## src/rtl/demux8_reg.sv

```systemverilog
//------------------------------------------------------------------------------
// demux8_reg
//
// Registered 1-to-8 demultiplexer. It is the distribution side of the 8-way
// ALU result mux: each incoming word is steered to one of eight sink channels
// chosen by in_sel. Every channel has its own one-entry output register and
// its own valid/ready handshake, so a stalled sink only blocks words that are
// addressed to it.
//
// Parameters:
//   WIDTH  - data width of the input word and of each channel
//   CNT_W  - width of the accepted-transfer counter (wraps modulo 2^CNT_W)
//
// Ports:
//   clk        in   rising-edge clock
//   rst        in   synchronous active-high reset
//   in_valid   in   input word present
//   in_ready   out  the addressed channel (or all channels for broadcast)
//                   can take the word this cycle
//   in_data    in   input word
//   in_sel     in   destination channel 0..7
//   in_bcast   in   (DEMUX8_BCAST_EN only) write the word to all channels
//   out_valid  out  bit i = channel i holds a word
//   out_ready  in   bit i = sink i consumes this cycle
//   out_data   out  channel i data at bits [i*WIDTH +: WIDTH]
//   xfer_cnt   out  number of accepted input words
//
// Optional feature macro: DEMUX8_BCAST_EN
//   When defined, the in_bcast port is added and a broadcast write loads all
//   eight channels at once when every channel is free.
//------------------------------------------------------------------------------
module demux8_reg #(
   parameter int WIDTH = 32,
   parameter int CNT_W = 16
) (
   input  logic                 clk,
   input  logic                 rst,
   input  logic                 in_valid,
   output logic                 in_ready,
   input  logic [WIDTH-1:0]     in_data,
   input  logic [2:0]           in_sel,
`ifdef DEMUX8_BCAST_EN
   input  logic                 in_bcast,
`endif
   output logic [7:0]           out_valid,
   input  logic [7:0]           out_ready,
   output logic [8*WIDTH-1:0]   out_data,
   output logic [CNT_W-1:0]     xfer_cnt
);

   logic [7:0]       chFree;
   logic [7:0]       writeMask;
   logic             readyInt;
   logic             accept;
   logic [WIDTH-1:0] chData [8];

   // A channel can take a new word when it is empty or when its current word
   // leaves this same cycle, which lets a draining channel be refilled without
   // a bubble. The ready decision never looks at in_valid, so the producer sees
   // a stable ready regardless of what it is offering. writeMask marks which
   // channel registers load at the next edge when the word is accepted.
   always_comb begin
      chFree    = ~out_valid | out_ready;
      readyInt  = chFree[in_sel];
      writeMask = 8'b0000_0001 << in_sel;
`ifdef DEMUX8_BCAST_EN
      if (in_bcast) begin
         readyInt  = &chFree;
         writeMask = 8'hFF;
      end
`endif
      accept = in_valid && readyInt;
   end

   assign in_ready = readyInt;

   // Channel registers. A write to a channel takes priority over its drain so
   // that a simultaneous drain and refill keeps valid high and swaps in the new
   // word. A channel that only drains clears its valid but keeps its stale data.
   // Reset discards everything, including a word being accepted the same edge.
   always_ff @(posedge clk) begin
      if (rst) begin
         out_valid <= 8'h00;
         for (int i = 0; i < 8; i++) begin
            chData[i] <= '0;
         end
      end else begin
         for (int i = 0; i < 8; i++) begin
            if (accept && writeMask[i]) begin
               out_valid[i] <= 1'b1;
               chData[i]    <= in_data;
            end else if (out_ready[i]) begin
               out_valid[i] <= 1'b0;
            end
         end
      end
   end

   // Accepted-word counter; a broadcast counts as one transfer. It wraps
   // naturally at 2^CNT_W.
   always_ff @(posedge clk) begin
      if (rst) begin
         xfer_cnt <= '0;
      end else if (accept) begin
         xfer_cnt <= xfer_cnt + CNT_W'(1);
      end
   end

   // Flatten the per-channel registers onto the packed output bus.
   for (genvar g = 0; g < 8; g++) begin : gOut
      assign out_data[g*WIDTH +: WIDTH] = chData[g];
   end

endmodule

```

## config.mk

```make
export PLATFORM = ihp-sg13g2
export DESIGN_NAME = demux8_reg
export DESIGN_NICKNAME = d
export VERILOG_FILES = /design/src/rtl/demux8_reg.sv
export SDC_FILE = /design/constraint.sdc
export NUM_CORES = 1
export LEC_CHECK = 0
export ABC_AREA = 1
export BUFFER_PORTS_ARGS = -buffer_cell sg13g2_buf_2
export CAP_MARGIN = 20
export CELL_PAD_IN_SITES_DETAIL_PLACEMENT = 2
export CELL_PAD_IN_SITES_GLOBAL_PLACEMENT = 2
export CORE_AREA = 24 24 272 275
export CTS_CLUSTER_DIAMETER = 60
export DETAILED_ROUTE_END_ITERATION = 16
export DIE_AREA = 0 0 296 299
export GPL_TIMING_DRIVEN = 1
export MAX_ROUTING_LAYER = Metal4
export PLACE_DENSITY_LB_ADDON = 0.12
export SETUP_SLACK_MARGIN = 0.4
export SYNTH_ARGS = -nofsm -noshare
export SYNTH_HDL_FRONTEND = slang
export SYNTH_SLANG_ARGS = --single-unit
```

## constraint.sdc

```tcl
create_clock -name clk -period 3.4 [get_ports clk]
set_input_delay 0.34 -clock clk [delete_from_list [all_inputs] [get_ports clk]]
set_output_delay 0.34 -clock clk [all_outputs]
set_load 0.02 [all_outputs]
```

== Word-level counts from Yosys, hierarchy flattened ==
Memories as Yosys holds them, arrays and structs flattened.
Cells that the tools add are included.
Cells by class
  order comparisons: 1
  $add $sub $neg: 1
  shifts and indexed selects: 1
  mux-type cells: 52
  bitwise logic cells: 10
  reductions and logical operators: 17
Operators with widths (count)
  two-way mux 32 bit: 8
  two-way mux 1 bit: 43
  adder 16 x 1 -> 16 bit (second input constant): 1
  nonzero test 2 bit: 8
  logical AND 1 bit: 9
  inverter 8 bit: 1
  OR 1 bit: 8
  OR 8 bit: 1
  << shifter 1 x 3 -> 8 bit (first input constant): 1
  less-than comparator 3 x 4 -> 1 bit (second input constant): 1
  binary-select mux 1 bit (select 3 bit): 1
Storage, ports and cells
  word-level logic and storage cells: 92
  bits in registers: 24
  memories: 1
  memory bits (writable): 256
  output and inout port bits: 281
  input port bits: 46
Memories
  chData: words 8, bits a word 32, read ports 8, clocked after Yosys merged registers in 0, wr ports 8, line 55  | logic [WIDTH-1:0] chData [8];

== Logic depth before layout (Yosys ltp) ==
Gate-level depths: netlist of the first run.
  depth after elaboration: 10
  depth in mapped cells: 14
  gate-level depth less buffers: 12

== Worst setup path before layout of the first run ==
OpenSTA, ideal clock, no wires.
  path kind: input-to-reg
  start: input in_sel[0]
  end: memory chData[3][4], in the netlist chData[0][100]
  setup slack: 1862 ps
  path buffers: 3
  arrival: 1419 ps
  setup time: 118 ps
  stages on the path: 14
  data required time: 3282 ps
  cells stage by stage: inv_4 > nand2_2 > inv_1 > nand2_1 > and3_1 > a22oi_1 > nand2_2 > buf_8 > nor3_2 > buf_8 > nor2_2 > buf_8 > nand2_2 > nand2_2
RTL lines
  from (decl): line 41  | input logic [2:0] in_sel,
  to (decl): line 55

==> results.sh, run 1 <==
export IMPL_cp_required_ns=3.60
export IMPL_die_w_um=296
export IMPL_p_int_mw=7.03
export IMPL_cts_max_level=3
export IMPL_antenna_found_initial=0
export IMPL_use_metal4_pct=0.145
export IMPL_cts_setup_buffers=0
export IMPL_layout_area_overhead_vs_synth_pct=29.8
export IMPL_start_util_pct=38.1
export IMPL_cts_tree="built"
export IMPL_row_count=65
export IMPL_worst_setup_path_type="in2reg"
export IMPL_finalPower_mw=8.48
export IMPL_routed_via_density=5.21
export IMPL_n_fill_cell=3889
export IMPL_ir_drop_mv=13.0
export IMPL_cts_clk_slew_worst_paths_ns=0.03
export IMPL_drc=0
export IMPL_antenna_cells=0
export IMPL_placed_area_mm2=0.0274
export IMPL_ios=327
export IMPL_avgSynthCellArea_um2=17.3
export IMPL_fmax_mhz=477
export IMPL_final_cells=2021
export IMPL_place_inst=1939
export IMPL_firstDrtPassIters=4
export IMPL_grt_pass1_wl_um=100000
export IMPL_pwr_share_clk_pct=42.1
export IMPL_slew_headroom_pct=75.4
export IMPL_drv_cap=0
export IMPL_power_density_mw_per_mm2=282
export IMPL_finish_net_count=2038
export IMPL_worstSetupEndpointType="flip-flop"
export IMPL_top_usage_layer="Metal2"
export IMPL_vias=10537
export IMPL_cts_hold_buf=0
export IMPL_status="finished, final reports clean"
export IMPL_worstMarginPinSlew_ns=0.618
export IMPL_drt_iter0_markers=475
export IMPL_cp_start_kind="primary input"
export IMPL_ant_nets=0
export IMPL_clk_latency_ns=0.33
export IMPL_nWellTaps=0
export IMPL_layout_commonest_cell="nand2_1"
export IMPL_grt_use_total_pct=13.9
export IMPL_timing_final_crit_period_ns=2.10
export IMPL_multi_input_area_mm2=0.00773
export IMPL_netlist_instances=1342
export IMPL_hold_viol_final=0
export IMPL_cts_root_buf="buf_8"
export IMPL_routedWlPerCell_um=34.1
export IMPL_grt_pass1_vias=11847
export IMPL_core_mm2=0.0609
export IMPL_io_buffers=326
export IMPL_fanout_violations=0
export IMPL_syn_area_mm2=0.0232
export IMPL_grt_max_degree=9
export IMPL_whs_ns=0.235
export IMPL_clock_sinks=280
export IMPL_crit_fanout=8
export IMPL_gp_congestion=0.699
export IMPL_clk_path_buf_depth=3
export IMPL_hold_path_class="in2reg"
export IMPL_setup_viol=0
export IMPL_cts_resized=0
export IMPL_layout_worst_path_cycle_share_pct=61.7
export IMPL_numCtsBuffers=51
export IMPL_slew_viol_final=0
export IMPL_p_leak_nw=2060
export IMPL_setup_ws_ns=1.30
export IMPL_rsz0062_at_grt="no"
export IMPL_drive_gt1_share_pct=26.8
export IMPL_ff_latch_area_mm2=0.0137
export IMPL_ys_seq_area_share_pct=59.2
export IMPL_switchingPower_mw=1.44
export IMPL_p_sw_share_pct=17.0
export IMPL_fin_tns_setup_ns=0
export IMPL_synth_seq_cells=280
export IMPL_design_die_area_mm2=0.0885
export IMPL_post_place_ws_ns=0.972
export IMPL_p_seq_share_pct=53.8
export IMPL_wirelength_um=68900
export IMPL_ys_warn_count=1
export IMPL_layout_common_cells="nand2_1 (486), buf_2 (328), dfrbpq_1 (280), tiehi (280), nand3_1 (197)"
export IMPL_metal3_usage_pct=15.6
export IMPL_metal2_usage_pct=25.4
export IMPL_skew_ns=0.00764
export IMPL_cp_arrival_ns=2.30
export IMPL_grt_overflow=0
export IMPL_hpwl_um=54100
export IMPL_finalInstanceArea_mm2=0.0301
export IMPL_yosys_cell_types_count=27
export IMPL_dieHeight_um=299
export IMPL_final_core_util_pct=49.5
export IMPL_comb_power_share_pct=4.1
-- power groups by stage --
stage	Clock (mW)	Sequential (mW)	Combinational, mW
finish	3.57	4.56	0.344
detailed placement	0	4.60	0.341
global placement	0	4.60	0.337
global route	3.73	4.57	0.383
floorplan	0	4.63	0.188
CTS	3.59	4.57	0.343
-- area by class of cell --
class | instances | share of cell area, %
Multi-Input combinational cell | 917 | 25.7
Inverter | 24 | 0.573
Timing Repair Buffer | 438 | 12.5
Clock buffer | 62 | 8.47
Tie cell | 280 | 6.75
Sequential cell | 280 | 45.6
Clock inverter | 20 | 0.428
-- synth_stat cells --
master | n | share of area (%)
inv_2 | 2 | 0.063
nand4_1 | 2 | 0.094
nor2_1 | 14 | 0.44
xnor2_1 | 3 | 0.19
a21oi_1 | 17 | 0.67
a22oi_1 | 1 | 0.047
nand2_2 | 124 | 5.8
buf_2 | 5 | 0.20
nand3_1 | 197 | 7.7
nand2b_1 | 5 | 0.20
buf_1 | 60 | 1.9
dfrbpq_1 | 280 | 59
nor2b_1 | 40 | 1.6
and3_1 | 1 | 0.055
o21ai_1 | 1 | 0.039
tiehi | 1 | 0.031
nor3_1 | 12 | 0.47
inv_4 | 7 | 0.33
nor2_2 | 4 | 0.19
nand2_1 | 486 | 15
and2_1 | 1 | 0.039
buf_8 | 31 | 3.2
buf_4 | 24 | 1.5
nor4_1 | 1 | 0.047
inv_1 | 15 | 0.35
nor3_2 | 6 | 0.42
xor2_1 | 2 | 0.13
-- layer usage --
metal	routed length, um	vias up	part of all wire [%]
Metal5	0	-	0
Metal4	995	0	1.4
Metal3	29700	91	43
Metal2	38200	4941	55
Metal1	-	5505	-
-- flip-flops by register name, indices dropped and copies added, names as in the netlist --
name / count
chData: 256
out_valid: 8
xfer_cnt: 16
-- cell families after synthesis --
group / synth area share, %
AOI/OAI and AO/OA: 0.751
xor gates and xnor gates: 0.313
buffers and inverters: 7.47
DFF: 59.2
other: 0.0313
and+or+nand+nor: 32.3
-- path summary, 6_finish.rpt --
path / from / end / slack, ns / cells past startpoint
worst min-delay path: out_ready[2] / out_valid[2] / 0.23 / 4
worst max register to register: out_valid[5] / chData[1][38] / 1.31 / 13
worst min register to register: chData[1][102] / chData[1][102] / 0.28 / 2
worst max-delay path: in_sel[0] / chData[1][7] / 1.30 / 15
-- worst max-delay path, stage by stage --
cell and delay [ns]:
buf_2 0.08, inv_4 0.04, nor2_2 0.10, nand2_1 0.10, nand2_1 0.05, nor3_1 0.04
a22oi_1 0.13, nand2_2 0.15, buf_1 0.19, nor3_2 0.25, buf_1 0.23, buf_1 0.20
buf_1 0.24, nand2_1 0.10, nand2_1 0.06
(Power assumes the default switching activity.)
==> run 2: changes to the inputs <==
--- a/config.mk
+++ b/config.mk
@@ -10,10 +10,10 @@
 export CAP_MARGIN = 20
 export CELL_PAD_IN_SITES_DETAIL_PLACEMENT = 2
 export CELL_PAD_IN_SITES_GLOBAL_PLACEMENT = 2
-export CORE_AREA = 24 24 272 275
+export CORE_AREA = 24 24 279 282
 export CTS_CLUSTER_DIAMETER = 60
 export DETAILED_ROUTE_END_ITERATION = 16
-export DIE_AREA = 0 0 296 299
+export DIE_AREA = 0 0 303 306
 export GPL_TIMING_DRIVEN = 1
 export MAX_ROUTING_LAYER = Metal4
 export PLACE_DENSITY_LB_ADDON = 0.12
==> constraint.sdc (replaced) <==
create_clock -name clk -period 2.1 [get_ports clk]
set_input_delay 0.21 -clock clk [delete_from_list [all_inputs] [get_ports clk]]
set_output_delay 0.21 -clock clk [all_outputs]
set_load 0.02 [all_outputs]
==> run 2 against run 1 <==
Compared with the run above:
- via count grew 0.51%
- routed wire length grew 3.3%
- setup slack lost 0.80 ns
- total power grew 54%
- hold slack lost 0.10 ns
- sequential power grew 62%
- largest cell class unchanged
- highest routed layer unchanged
- global-route usage shrank 0.18 points
- clock-buffer cell count shrank 7
- critical path depth shrank 1
==> results.sh, run 2 (same netlist as run 1, synthesis figures left out) <==
export IMPL_start_util_pct=35.9
export IMPL_fmax_mhz=625
export IMPL_multi_input_area_mm2=0.00773
export IMPL_grt_overflow=0
export IMPL_grt_pass1_wl_um=102000
export IMPL_crit_path_frequent_cell="nand2_1"
export IMPL_routed_via_density=5.15
export IMPL_p_leak_nw=2260
export IMPL_hpwl_um=56200
export IMPL_switchingPower_mw=2.22
export IMPL_nWellTaps=0
export IMPL_ir_drop_mv=24.8
export IMPL_design_die_area_mm2=0.0927
export IMPL_path_depth=14
export IMPL_layout_area_overhead_vs_synth_pct=30.8
export IMPL_firstDrtPassIters=4
export IMPL_cp_required_ns=2.29
export IMPL_antenna_cells=0
export IMPL_core_mm2=0.0646
export IMPL_cp_buffers_inverters=5
export IMPL_drc=0
export IMPL_worstMarginPinSlew_ns=0.623
export IMPL_numCtsBuffers=49
export IMPL_hold_path_class="in2reg"
export IMPL_slew_viol_final=0
export IMPL_layout_common_cells="nand2_1 (486), buf_2 (352), dfrbpq_1 (280), tiehi (280), nand3_1 (197)"
export IMPL_rsz0062_at_grt="no"
export IMPL_crit_chain="nand2b_1 > nand2_1 > nand2_1 > nor3_1 > a22oi_1 > nand2_2 > buf_8 > inv_1 > nand3_1 > buf_4 > buf_2 > buf_2 > nand3_1 > nand2_1"
export IMPL_vias=10591
export IMPL_cts_max_level=3
export IMPL_p_int_mw=10.9
export IMPL_critPathTopFamily="simple AND/OR/NAND/NOR gates"
export IMPL_cts_clk_slew_worst_paths_ns=0.03
export IMPL_ff_latch_area_mm2=0.0137
export IMPL_drv_cap=0
export IMPL_fanout_violations=0
export IMPL_dieHeight_um=306
export IMPL_gp_congestion=0.699
export IMPL_finalInstanceArea_mm2=0.0303
export IMPL_largest_register_ff_count=256
export IMPL_setup_worst_path_end="chData[0][50]"
export IMPL_setup_viol=0
export IMPL_finish_net_count=2087
export IMPL_regMostFlops="chData"
export IMPL_crit_start="out_valid[5]"
export IMPL_skew_ns=0.00995
export IMPL_grt_pass1_vias=11916
export IMPL_hold_viol_final=0
export IMPL_cp_start_kind="flip-flop"
export IMPL_r2r_setup_slack_ns=0.50
export IMPL_cts_hold_buf=0
export IMPL_antenna_found_initial=0
export IMPL_status="finished, final reports clean"
export IMPL_wirelength_um=71200
export IMPL_worstSetupEndpointType="flip-flop"
export IMPL_critPathSlowestCell="dfrbpq_1"
export IMPL_grt_use_total_pct=13.7
export IMPL_reg2reg_depth=14
export IMPL_cp_arrival_ns=1.79
export IMPL_clk_latency_ns=0.32
export IMPL_die_w_um=303
export IMPL_clk_path_buf_depth=3
export IMPL_drive_gt1_share_pct=27.9
export IMPL_drt_iter0_markers=422
export IMPL_ios=327
export IMPL_grt_max_degree=9
export IMPL_worst_setup_path_type="reg2reg"
export IMPL_cts_tree="built"
export IMPL_n_fill_cell=4229
export IMPL_p_sw_share_pct=16.9
export IMPL_row_count=67
export IMPL_placed_area_mm2=0.0279
export IMPL_p_seq_share_pct=56.5
export IMPL_slew_headroom_pct=75.1
export IMPL_pwr_share_clk_pct=38.9
export IMPL_power_density_mw_per_mm2=431
export IMPL_routedWlPerCell_um=34.6
export IMPL_whs_ns=0.133
export IMPL_layout_worst_path_cycle_share_pct=76.1
export IMPL_cts_root_buf="buf_8"
export IMPL_ant_nets=0
export IMPL_largest_registers="chData x256, xfer_cnt x16, out_valid x8"
export IMPL_clock_sinks=280
export IMPL_timing_final_crit_period_ns=1.60
export IMPL_r2r_start="out_valid[5]"
export IMPL_r2r_end="chData[0][50]"
export IMPL_layout_commonest_cell="nand2_1"
export IMPL_io_buffers=326
export IMPL_comb_power_share_pct=4.6
export IMPL_fin_tns_setup_ns=0
export IMPL_crit_fanout=8
export IMPL_max_stage_delay_ns=0.20
## run 2: cell count changes in the layout (fill, tap and decap cells not counted), sizes merged
| cell | delta |
|---|---|
| inv | -8 |
| buf | +44 |
## run 2: cell type report
class	count	area share [%]
inverters	24	0.568
tie cells	280	6.70
flip-flops and latches	280	45.2
multi-input cells	917	25.5
clock buffers	55	7.22
clock inverters	12	0.263
repair buffers	489	14.5
## run 2: repair_timing
item / 4_1_cts / 5_1_grt
pin swaps: 2 / 1
resized for setup: 5 / 17
setup buffers: 5 / 2
endpoints found under the setup margin: 85 / 196
## run 2: worst min path at each step
stage | depth (start not counted) | endpoint | slack, ns | startpoint
finish | 3 | out_valid[4] | 0.13 | out_ready[4]
global route | 3 | out_valid[4] | 0.09 | out_ready[4]
CTS | 3 | out_valid[4] | 0.1 | out_ready[4]
global placement | 2 | chData[0][102] | 0.27 | chData[0][102]
floorplan | 2 | chData[1][103] | 0.33 | chData[1][103]
detailed placement | 2 | chData[0][104] | 0.28 | chData[0][104]
## run 2: per-stage QoR
step	power (mW)	utilization [%]	instances	setup slack [ns]
floorplan	7.79	-	1621	0.692
global placement	8.03	43.2	1981	0.200
detailed placement	8.04	43.2	1983	0.164
CTS	13.1	46.9	2055	0.407
global route	13.4	47.0	2057	0.401
finish	13.1	47.0	2057	0.501
## run 2: power groups by stage
stage          clock, mW  combinational [mW]  sequential, mW
2_1_floorplan          0               0.305            7.49
3_3_place_gp           0               0.579            7.45
3_5_place_dp           0               0.590            7.45
4_1_cts             5.12               0.600            7.39
5_1_grt             5.34               0.675            7.40
6_report            5.09               0.604            7.39
## run 2: worst register-to-register path, delay by kind of cell, from the launching register on
family / cells / stage delay [ns]
AO/OA/AOI/OAI: 1 / 0.12
buffers and inverters: 5 / 0.56
flip-flops: 1 / 0.20
AND/OR/NAND/NOR: 8 / 0.60
## run 2: metal layers
metal	routed length, um	up-vias	track usage (%)
Metal2	38200	4928	24.1
Metal3	32400	70	16.2
Metal1	-	5593	-
Metal5	0	-	-
Metal4	640	0	0.0460
==> run 3: changes to the inputs <==
--- a/config.mk
+++ b/config.mk
@@ -5,15 +5,15 @@
 export SDC_FILE = /design/constraint.sdc
 export NUM_CORES = 1
 export LEC_CHECK = 0
-export ABC_AREA = 1
+export ABC_AREA = 0
 export BUFFER_PORTS_ARGS = -buffer_cell sg13g2_buf_2
 export CAP_MARGIN = 20
 export CELL_PAD_IN_SITES_DETAIL_PLACEMENT = 2
 export CELL_PAD_IN_SITES_GLOBAL_PLACEMENT = 2
-export CORE_AREA = 24 24 279 282
+export CORE_AREA = 24 24 280 283
 export CTS_CLUSTER_DIAMETER = 60
 export DETAILED_ROUTE_END_ITERATION = 16
-export DIE_AREA = 0 0 303 306
+export DIE_AREA = 0 0 304 307
 export GPL_TIMING_DRIVEN = 1
 export MAX_ROUTING_LAYER = Metal4
 export PLACE_DENSITY_LB_ADDON = 0.12
==> constraint.sdc (replaced) <==
create_clock -name clk -period 1.6 [get_ports clk]
set_input_delay 0.16 -clock clk [delete_from_list [all_inputs] [get_ports clk]]
set_output_delay 0.16 -clock clk [all_outputs]
set_load 0.02 [all_outputs]
==> run 3 against run 2 <==
Compared with the run above:
- core utilization grew 1.3 points
- clock power is 48% higher
- die area grew 0.66%
- setup slack worse by 0.37 ns
- critical path depth down 7
- final cell count grew 0.44%
- critical endpoint is now in_ready
- largest power group unchanged
==> results.sh, run 3 <==
export IMPL_p_int_mw=15.0
export IMPL_ys_warn_count=1
export IMPL_final_cells=2066
export IMPL_r2r_setup_slack_ns=0.15
export IMPL_r2r_end="chData[0][49]"
export IMPL_crit_path_frequent_cell="buf_8"
export IMPL_switchingPower_mw=3.11
export IMPL_hold_viol_final=0
export IMPL_design_die_area_mm2=0.0933
export IMPL_metal3_length_um=31300
export IMPL_cp_required_ns=1.44
export IMPL_clk_path_buf_depth=3
export IMPL_drive_gt1_share_pct=23.8
export IMPL_avgSynthCellArea_um2=17.2
export IMPL_layout_common_cells="nand2_1 (455), buf_2 (367), tiehi (280)"
export IMPL_cp_buffers_inverters=3
export IMPL_synth_seq_cells=280
export IMPL_finish_net_count=2079
export IMPL_routedWlPerCell_um=34.8
export IMPL_critPathTopFamily="buffers and inverters"
export IMPL_row_count=67
export IMPL_grt_overflow=0
export IMPL_layout_area_overhead_vs_synth_pct=37.9
export IMPL_crit_chain="nand2b_1 > mux2_1 > a221oi_1 > buf_2 > buf_8 > nor2_2 > buf_8"
export IMPL_rsz0062_at_grt="yes"
export IMPL_core_mm2=0.0648
export IMPL_layout_commonest_cell="nand2_1"
export IMPL_comb_power_share_pct=4.8
export IMPL_cts_root_buf="buf_8"
export IMPL_critPathSlowestCell="a221oi_1"
export IMPL_wl_metal4_um=917
export IMPL_regMostFlops="chData"
export IMPL_largest_register_ff_count=256
export IMPL_whs_ns=0.105
export IMPL_antenna_found_initial=0
export IMPL_ir_drop_mv=13.7
export IMPL_ys_seq_area_share_pct=60.4
export IMPL_drc=0
export IMPL_cts_max_level=3
export IMPL_max_stage_delay_ns=0.23
export IMPL_antenna_cells=0
export IMPL_layout_worst_path_cycle_share_pct=91.7
export IMPL_cts_clk_slew_worst_paths_ns=0.03
export IMPL_yosysTopAreaCell="dfrbpq_1"
export IMPL_pwr_share_clk_pct=41.6
export IMPL_syn_area_mm2=0.0227
export IMPL_grt_pass1_wl_um=103000
export IMPL_place_inst=1955
export IMPL_timing_final_crit_period_ns=1.47
export IMPL_nWellTaps=0
export IMPL_slew_viol_final=0
export IMPL_status="finished, final reports clean"
export IMPL_netlist_instances=1322
export IMPL_yosys_cell_types_count=27
export IMPL_io_buffers=326
export IMPL_cp_arrival_ns=1.31
export IMPL_hpwl_um=56700
export IMPL_worstHoldPathCells=3
export IMPL_cts_tree="built"
export IMPL_fmax_mhz=682
export IMPL_reg2reg_depth=11
export IMPL_hold_end="chData[1][117]"
export IMPL_vias=10853
export IMPL_die_w_um=304
export IMPL_setup_viol=0
export IMPL_ant_nets=0
export IMPL_fanout_violations=0
export IMPL_p_leak_nw=2230
export IMPL_numCtsBuffers=51
export IMPL_synth_top_cells_by_count="nand2_1 (456), dfrbpq_1 (280), a21oi_1 (232)"
export IMPL_power_density_mw_per_mm2=578
export IMPL_fin_tns_setup_ns=0
export IMPL_largest_registers="chData x256, xfer_cnt x16, out_valid x8"
export IMPL_p_seq_share_pct=53.7
export IMPL_gp_congestion=0.696
export IMPL_routed_via_density=5.25
export IMPL_dieHeight_um=307
export IMPL_yosys_top_cells_area="dfrbpq_1 (60%), nand2_1 (15%), a21oi_1 (9.3%)"
export IMPL_hold_path_class="in2reg"
export IMPL_min_from="in_data[21]"
export IMPL_worstSetupEndpointType="primary output"
export IMPL_drv_cap=0
export IMPL_ios=327
export IMPL_worstMarginPinSlew_ns=0.279
export IMPL_skew_ns=0.0137
export IMPL_netlist_area_leader_share_pct=60.4
export IMPL_synth_ff_type="dfrbpq_1"
export IMPL_grt_max_degree=9
export IMPL_firstDrtPassIters=4
export IMPL_start_util_pct=35.0
export IMPL_grt_use_total_pct=13.7
export IMPL_wirelength_um=72000
export IMPL_worst_setup_path_type="reg2out"
export IMPL_clock_sinks=280
export IMPL_r2r_start="out_valid[0]"
export IMPL_p_sw_share_pct=17.2
export IMPL_path_depth=7
export IMPL_drt_iter0_markers=569
export IMPL_slew_headroom_pct=88.9
export IMPL_grt_pass1_vias=12113
export IMPL_crit_fanout=2
export IMPL_cts_hold_buf=0
export IMPL_clk_latency_ns=0.33
export IMPL_wl_metal2_um=39800
export IMPL_cp_start_kind="flip-flop"
export IMPL_synth_most_common_cell="nand2_1"
[run 3: cell types whose count changed after synthesis, moves of 23 or more]
cell / change
a21oi_1: +215
nand2_1: -30
buf_1: +58
nand2_2: -124
buf_8: -26
mux2_1: +49
buf_4: -23
nand3_1: -184
nor2b_1: +41
[run 3: how the worst max path moves through the flow]
stage / start / to / slack, ns
2_1_floorplan: in_sel[1] / chData[0][33] / 0.26
3_3_place_gp: out_ready[0] / xfer_cnt[12] / 0.06
3_5_place_dp: out_ready[0] / xfer_cnt[15] / 0.05
4_1_cts: out_valid[1] / in_ready / 0.12
5_1_grt: out_valid[1] / in_ready / 0.03
6_report: out_valid[0] / in_ready / 0.13
[run 3: stage by stage]
| stage | util [%] | instance area, um^2 | total power, mW | setup WS [ns] |
|---|---|---|---|---|
| floorplan | - | 24800 | 10.2 | 0.264 |
| CTS | 47.7 | 30900 | 18.1 | 0.121 |
| detailed placement | 43.0 | 27900 | 10.6 | 0.0508 |
| global route | 48.3 | 31300 | 18.5 | 0.0262 |
| global placement | 43.0 | 27900 | 10.6 | 0.0638 |
| finish | 48.3 | 31300 | 18.1 | 0.133 |
[run 3: final cells by class]
cell class,instances,area [um^2]
flip-flops and latches,280,13700
multi-input cells,903,7920
clock buffers,62,2510
inverters,2,10.9
clock inverters,24,161
fillers,4170,33500
tie cells,280,2030
repair buffers,515,4950
[run 3: repair_timing]
item,in CTS,in global routing
gates resized for setup,40,64
setup endpoints to repair,118,212
setup buffers,16,9
pin swaps,5,6
[run 3: logic make-up after synthesis]
group           Yosys count  share of synthesized area (%)
other cells               1                         0.0320
mux                      49                           3.92
compound gates          235                           9.44
flops                   280                           60.4
simple gates            619                           21.3
buf+inv                 138                           4.89
[run 3: layer usage]
layer | global-route usage [%] | part of all wire [%] | vias to the layer above
Metal1 | - | - | 5690
Metal2 | 25.2 | 55 | 5059
Metal3 | 15.5 | 43 | 104
Metal4 | 0.0183 | 1.3 | 0
Metal5 | - | 0 | -
[run 3: worst reg2reg max path: stages (launching register included)]
cell	delay [ns]
dfrbpq_1	0.18
nand2b_1	0.08
mux2_1	0.13
a221oi_1	0.23
buf_1	0.12
buf_2	0.08
nor4_2	0.04
buf_2	0.10
buf_8	0.10
buf_8	0.08
buf_16	0.07
mux2_1	0.13
[run 3: power by group through the flow]
stage | Combinational, mW | Clock [mW] | Sequential (mW)
after global placement | 0.786 | 0 | 9.78
after global routing | 0.957 | 7.88 | 9.71
after CTS | 0.837 | 7.59 | 9.70
final | 0.862 | 7.52 | 9.70
after detailed placement | 0.805 | 0 | 9.78
after floorplan | 0.392 | 0 | 9.84
